$ cat config.mk
export PLATFORM = ihp-sg13g2
export DESIGN_NAME = inv_s_box
export DESIGN_NICKNAME = d
export VERILOG_FILES = /design/src/rtl/inv_s_box.sv
export SDC_FILE = /design/constraint.sdc
export NUM_CORES = 1
export LEC_CHECK = 0
export ABC_AREA = 0
export BUFFER_PORTS_ARGS = -buffer_cell sg13g2_buf_4
export CELL_PAD_IN_SITES_DETAIL_PLACEMENT = 1
export CELL_PAD_IN_SITES_GLOBAL_PLACEMENT = 2
export CORE_MARGIN = 35
export CORE_UTILIZATION = 40
export DETAILED_ROUTE_END_ITERATION = 12
export PLACE_DENSITY_LB_ADDON = 0.15
export SLEW_MARGIN = 25
export SYNTH_ARGS = -nofsm -noshare
export SYNTH_HDL_FRONTEND = slang
export SYNTH_SLANG_ARGS = --single-unit
$ cat constraint.sdc
create_clock -name clk -period 22.5 [get_ports clk]
set_clock_uncertainty 0.2 [all_clocks]
set_input_delay 4.5 -clock clk [delete_from_list [all_inputs] [get_ports clk]]
set_output_delay 4.5 -clock clk [all_outputs]
set_load 0.02 [all_outputs]
$ cat src/rtl/inv_s_box.sv
// Registered AES inverse S-box: one byte in, InvSubBytes of that byte out one clock later.
// The table is computed as the inverse affine map followed by a GF(2^8) inversion (y^254).
module inv_s_box (
    input  logic       clk,
    input  logic       rst_n,
    input  logic       in_valid,
    input  logic [7:0] A,
    output logic [7:0] B,
    output logic       out_valid
);

    logic [7:0] affine;
    logic [7:0] b_d;
    logic [7:0] b_q;
    logic       valid_q;

    // Shift-and-add product in GF(2^8), reduced by x^8+x^4+x^3+x+1.
    function automatic logic [7:0] gfMul(input logic [7:0] a, input logic [7:0] b);
        logic [7:0] p;
        logic [7:0] aa;
        p  = 8'h00;
        aa = a;
        for (int i = 0; i < 8; i++) begin
            if (b[i]) begin
                p = p ^ aa;
            end
            aa = {aa[6:0], 1'b0} ^ (aa[7] ? 8'h1B : 8'h00);
        end
        return p;
    endfunction

    // y^254 = y^(2+4+...+128); zero maps to zero with no special casing.
    function automatic logic [7:0] gfInv(input logic [7:0] y);
        logic [7:0] sq;
        logic [7:0] acc;
        sq  = y;
        acc = 8'h01;
        for (int i = 1; i < 8; i++) begin
            sq  = gfMul(sq, sq);
            acc = gfMul(acc, sq);
        end
        return acc;
    endfunction

    always_comb begin
        affine = {A[1:0], A[7:2]} ^ {A[4:0], A[7:5]} ^ {A[6:0], A[7]} ^ 8'h05;
        b_d    = gfInv(affine);
    end

    always_ff @(posedge clk or negedge rst_n) begin
        if (!rst_n) begin
            b_q     <= 8'h00;
            valid_q <= 1'b0;
        end else begin
            valid_q <= in_valid;
            if (in_valid) begin
                b_q <= b_d;
            end
        end
    end

    assign B         = b_q;
    assign out_valid = valid_q;

endmodule

==> results.yml, run 1 <==
global_routing:
  grt_start_max_net_pins: 9
  grt_first_pass_wirelength_microns: 98400
  first_global_vias: 13400
  grt_antenna_before_repair: 0
  grt_remaining_overflow: 0
  grtUsageTotal_pct: 8.92
worst_setup_path:
  timing.critical_path.from_type: "input port"
  worstPathMaxFanout: 8
  timing.critical_path.max_delay_family: "XOR/XNOR gates"
  category_of_the_most_critical_setup_path: "in -> reg"
  critPathMostFrequentCell: "xnor2_1"
  ff2ff_setup_slack_ns: 21.87
  critical_path.n_buffers_inverters: 7
  crit_required_ns: 22.31
  worst-endpoint-arrival_ns: 16.43
  cpPeakStageDelay_ns: 0.49
  setup.worst_path.end_class: "flip-flop"
  critPathSlowestCell: "xnor2_1"
detailed_routing:
  metal4RoutedLength_microns: 1910
  vias: 12800
  totalWireLength_microns: 66500
  dr.pass1.iters: 4
  wire_per_inst_microns: 33.4
  drt-metal2-wl_microns: 33300
  detail_route.drc_violations: 0
  drt_iter0_drc: 719
  avgViaCountPerCell: 6.44
  final_antenna_net_count: 0
  metal3RoutedLength_microns: 31200
synth:
  synthDistinctLibCells: 36
  synth_nets: 2057
  seq_total_area_yosys_pct: 1.94
  yosysTopAreaCellShare_pct: 35.1
  syn_area_per_cell_sq_um: 11.1
  synth_ff_type: "dfrbpq_1"
  synth.top_cells.by_area: "xnor2_1, nor2_1, xor2_1"
  post_synth_instance_area_sq_um: 22700
  post-synth-top-area-cell: "xnor2_1"
  syn_inst: 2046
  synth_warnings: 1
  ys_seq_elements: 9
clock_network:
  max_root_sink_buffers: 2
  insertion_delay_ns: 0.12
  ctsRootBufferMaster: "buf_8"
  cts-htree-levels: 1
  tritoncts_clock_tree: "built"
  cts_setup_buffers: 0
  cts-hold-fix-buffers: 0
  cts_buffers: 3
  number_of_gates_resized_after_cts: 0
  clock_pin_slew_on_the_worst_setup_and_hold_paths_ns: 0.02
  clock-sinks: 9
die:
  coreArea_sq_um: 55800
  initial_core_util_pct: 40.7
  nWellTaps: 0
  fp-row-count: 62
  io_pins: 20
  die-area_sq_um: 95000
  floorplan.die.height_microns: 308
  x_dimension_of_the_die_microns: 308
sta:
  slew_headroom_pct: 69.3
  timing.final.crit_share_pct: 73.9
  period_minus_slack_ns: 16.63
  timing.final.hold_violations: 0
  worst-slew-pin-transition_ns: 0.770
  timing.final.setup_violations: 0
  worst_hold_slack_ns: 0.118
  setup_repair_after_global_routing_missed_its_margin: "false"
  fmax_mhz: 60.1
  report.final.slew_viol_count: 0
  max_fanout_violation_count: 0
  final.setup.tns_ns: 0
worst_hold_path:
  worst_min_path_class: "reg -> reg"
cells_and_area:
  n_fill_cell: 4390
  layout_commonest_cell: "xnor2_1"
  antennaDiodeCount: 0
  design.final.nets: 2005
  postLayoutCoreUtil_pct: 39.4
  layout-drive-gt1-share_pct: 1.71
  area_growth_pct: -3.10
  final_cell_mix: "xnor2_1, nor2_1, buf_1"
  non_filler_cells_in_the_finished_layout: 1993
place:
  hpwlAfterDp_microns: 55500
  dpl.cell_count: 1989
  io_buffer_count: 19
  gp_congestion: 0.516
run:
  maxCapViolCount: 0
outcome:
  outcome: "finished clean"
## cell usage after synthesis, types with 4 or more instances
| library cell | number |
|---|---|
| a21oi_1 | 92 |
| nand3b_1 | 8 |
| inv_1 | 31 |
| or3_1 | 19 |
| xor2_1 | 131 |
| or2_1 | 7 |
| nor4_1 | 13 |
| buf_1 | 138 |
| o21ai_1 | 110 |
| nor3_2 | 4 |
| and2_1 | 38 |
| nand2b_1 | 22 |
| nor2b_1 | 24 |
| and3_1 | 16 |
| dfrbpq_1 | 9 |
| nor3_1 | 67 |
| buf_4 | 33 |
| nand3_1 | 56 |
| nand2_1 | 139 |
| nor2_1 | 335 |
| buf_8 | 7 |
| a221oi_1 | 22 |
| a22oi_1 | 28 |
| buf_2 | 61 |
| nand4_1 | 8 |
| xnor2_1 | 549 |
| a21o_1 | 20 |
| mux2_1 | 43 |
## cell type report
type                            instances  area, sq um  share of cell area (%)
Multi-Input combinational cell       1766        19800                    90.2
Clock buffer                            3         70.8                   0.322
Inverter                               31          169                   0.768
Sequential cell                         9          441                    2.01
Timing Repair Buffer                  183         1470                    6.67
Clock inverter                          1         5.44                  0.0248
## per-layer routing
metal | vias to the layer above | share of wire [%] | GRT usage (%)
Metal1 | 6432 | - | -
Metal2 | 6135 | 50 | 20.6
Metal3 | 254 | 47 | 15.3
Metal5 | - | 0.13 | 0
Metal4 | 10 | 2.9 | 0.241
## logic make-up (layout without fill, tap and decap cells)
| family | count (synthesis) | after routing | synth area share [%] |
|---|---|---|---|
| simple gates | 767 | 767 | 28.1 |
| xor+xnor | 680 | 680 | 43.5 |
| compound gates | 274 | 274 | 12.1 |
| buf+inv | 271 | 218 | 10.6 |
| mux | 45 | 45 | 3.78 |
| flops | 9 | 9 | 1.94 |
## per-stage QoR
| stage | cell area (sq um) | setup slack (ns) |
|---|---|---|
| final | 22000 | 5.87 |
| after global routing | 22000 | 4.88 |
| after CTS | 22000 | 5.96 |
| after detailed placement | 21900 | 5.87 |
| after global placement | 21900 | 5.93 |
| after floorplan | 22700 | 10.17 |
## state kept, by name, summed over array words and instances (netlist names)
signal	flops
out_valid	1
B	8
## final timing paths
path | end | from | cells past startpoint
max | B[3] | A[5] | 56
min | B[2] | B[2] | 1
max reg2reg | B[1] | B[1] | 1
min reg2reg | B[2] | B[2] | 1
max in group asynchronous | B[1] | rst_n | 2
min in group asynchronous | B[7] | rst_n | 1
Power of run 1 is not shown: default switching activity piles up to over one toggle a cycle in this logic, so the estimate is an artifact.
==> inputs of run 2 (changes only) <==
==> constraint.sdc (replaced) <==
create_clock -name clk -period 17.22 [get_ports clk]
set_clock_uncertainty 0.2 [all_clocks]
set_input_delay 3.444 -clock clk [delete_from_list [all_inputs] [get_ports clk]]
set_output_delay 3.444 -clock clk [all_outputs]
set_load 0.02 [all_outputs]
==> run 2 against run 1 <==
Net effect: critical path depth did not move; design area did not move; setup slack got worse by 4.2 ns; first-iteration DRC count rose by 2.5%; via count barely moved; wire length fell by 0.25%; final cell count did not move; clock-buffer cell count did not move; register-to-register slack got worse by 5.3 ns; core utilization did not move.
==> results.yml, run 2 (synthesis results as in run 1) <==
outcome:
  outcome: "finished clean"
die:
  floorplan.die.height_microns: 308
  die-area_sq_um: 95000
  nWellTaps: 0
  x_dimension_of_the_die_microns: 308
  coreArea_sq_um: 55800
  initial_core_util_pct: 40.7
  io_pins: 20
  fp-row-count: 62
cells_and_area:
  design.final.nets: 2005
  final_cell_area_sq_um: 22000
  final_cell_mix: "xnor2_1, nor2_1, buf_1"
  largest_reg_flops: 8
  layout-drive-gt1-share_pct: 1.71
  area_growth_pct: -3.10
  antennaDiodeCount: 0
  layout_commonest_cell: "xnor2_1"
worst_hold_path:
  worst_min_path_class: "reg -> reg"
global_routing:
  grt_start_max_net_pins: 9
  grt_antenna_before_repair: 0
  grt_first_pass_wirelength_microns: 97900
  grtUsageTotal_pct: 8.87
  first_global_vias: 13400
  grt_remaining_overflow: 0
clock_network:
  cts_buffers: 3
  max_root_sink_buffers: 2
  tritoncts_clock_tree: "built"
  cts-htree-levels: 1
  cts_setup_buffers: 0
  insertion_delay_ns: 0.12
  cts-hold-fix-buffers: 0
  clock-sinks: 9
  ctsRootBufferMaster: "buf_8"
  clock_pin_slew_on_the_worst_setup_and_hold_paths_ns: 0.02
  number_of_gates_resized_after_cts: 0
detailed_routing:
  detail_route.drc_violations: 0
  drt_iter0_drc: 737
  vias: 12800
  dr.pass1.iters: 5
  final_antenna_net_count: 0
  totalWireLength_microns: 66300
  avgViaCountPerCell: 6.44
  wire_per_inst_microns: 33.3
worst_setup_path:
  timing.critical_path.from_type: "input port"
  category_of_the_most_critical_setup_path: "in -> reg"
  critPathSlowestCell: "xnor2_1"
  setup.worst_path.end_class: "flip-flop"
  ff2ff_setup_slack_ns: 16.61
  worst-endpoint-arrival_ns: 15.38
  critPathMostFrequentCell: "xnor2_1"
  cpPeakStageDelay_ns: 0.49
  worstPathMaxFanout: 8
  crit_required_ns: 17.03
place:
  gp_congestion: 0.517
  hpwlAfterDp_microns: 55600
  placement.cell_area_sq_um: 21900
  io_buffer_count: 19
  post-place-ws_ns: 1.55
sta:
  period_minus_slack_ns: 15.58
  worst_hold_slack_ns: 0.117
  final_critical_path_setup_slack_ns: 1.64
  worst-slew-pin-transition_ns: 0.758
  final.setup.tns_ns: 0
  report.final.slew_viol_count: 0
  slew_headroom_pct: 69.8
  setup_repair_after_global_routing_missed_its_margin: "false"
  timing.final.hold_violations: 0
  timing.final.setup_violations: 0
  timing.final.crit_share_pct: 90.5
  fmax_mhz: 64.2
  max_fanout_violation_count: 0
run:
  maxCapViolCount: 0
## run 2: worst paths after layout
check | startpoint | end | depth (start not counted)
min in group asynchronous | rst_n | B[7] | 1
max in group asynchronous | rst_n | B[3] | 2
min reg2reg | B[2] | B[2] | 1
min | B[2] | B[2] | 1
max | A[5] | B[3] | 56
max reg2reg | B[3] | B[3] | 1
## run 2: final cells by class
class,instances,area [sq um]
multi-input cells,1766,19800
clock inverters,1,5.44
flip-flops and latches,9,441
inverters,31,169
fillers,4400,33800
repair buffers,183,1470
clock buffers,3,70.8
## run 2: layer usage
layer   up-vias  part of all wire (%)  routed length (microns)  track usage (%)
Metal1     6431                     -                        -                -
Metal2     6143                    49                    32700             20.2
Metal3      262                    47                    31300             15.4
Metal4        7                   3.4                     2260            0.344
Metal5        -                  0.11                       72                0
## run 2: metrics by stage
stage | util (%) | instances
floorplan | - | 2046
global placement | 39.3 | 1989
detailed placement | 39.3 | 1989
CTS | 39.4 | 1993
global route | 39.4 | 1993
finish | 39.4 | 1993
## run 2: critical path, delay by kind of cell
kind | cells | cell delay, ns
multiplexers | 1 | 0.10
AND/OR/NAND/NOR | 8 | 0.88
XOR/XNOR | 37 | 8.83
buffers and inverters | 7 | 1.68
AO/OA/AOI/OAI | 3 | 0.44
Power of run 2 is left out for the same reason.
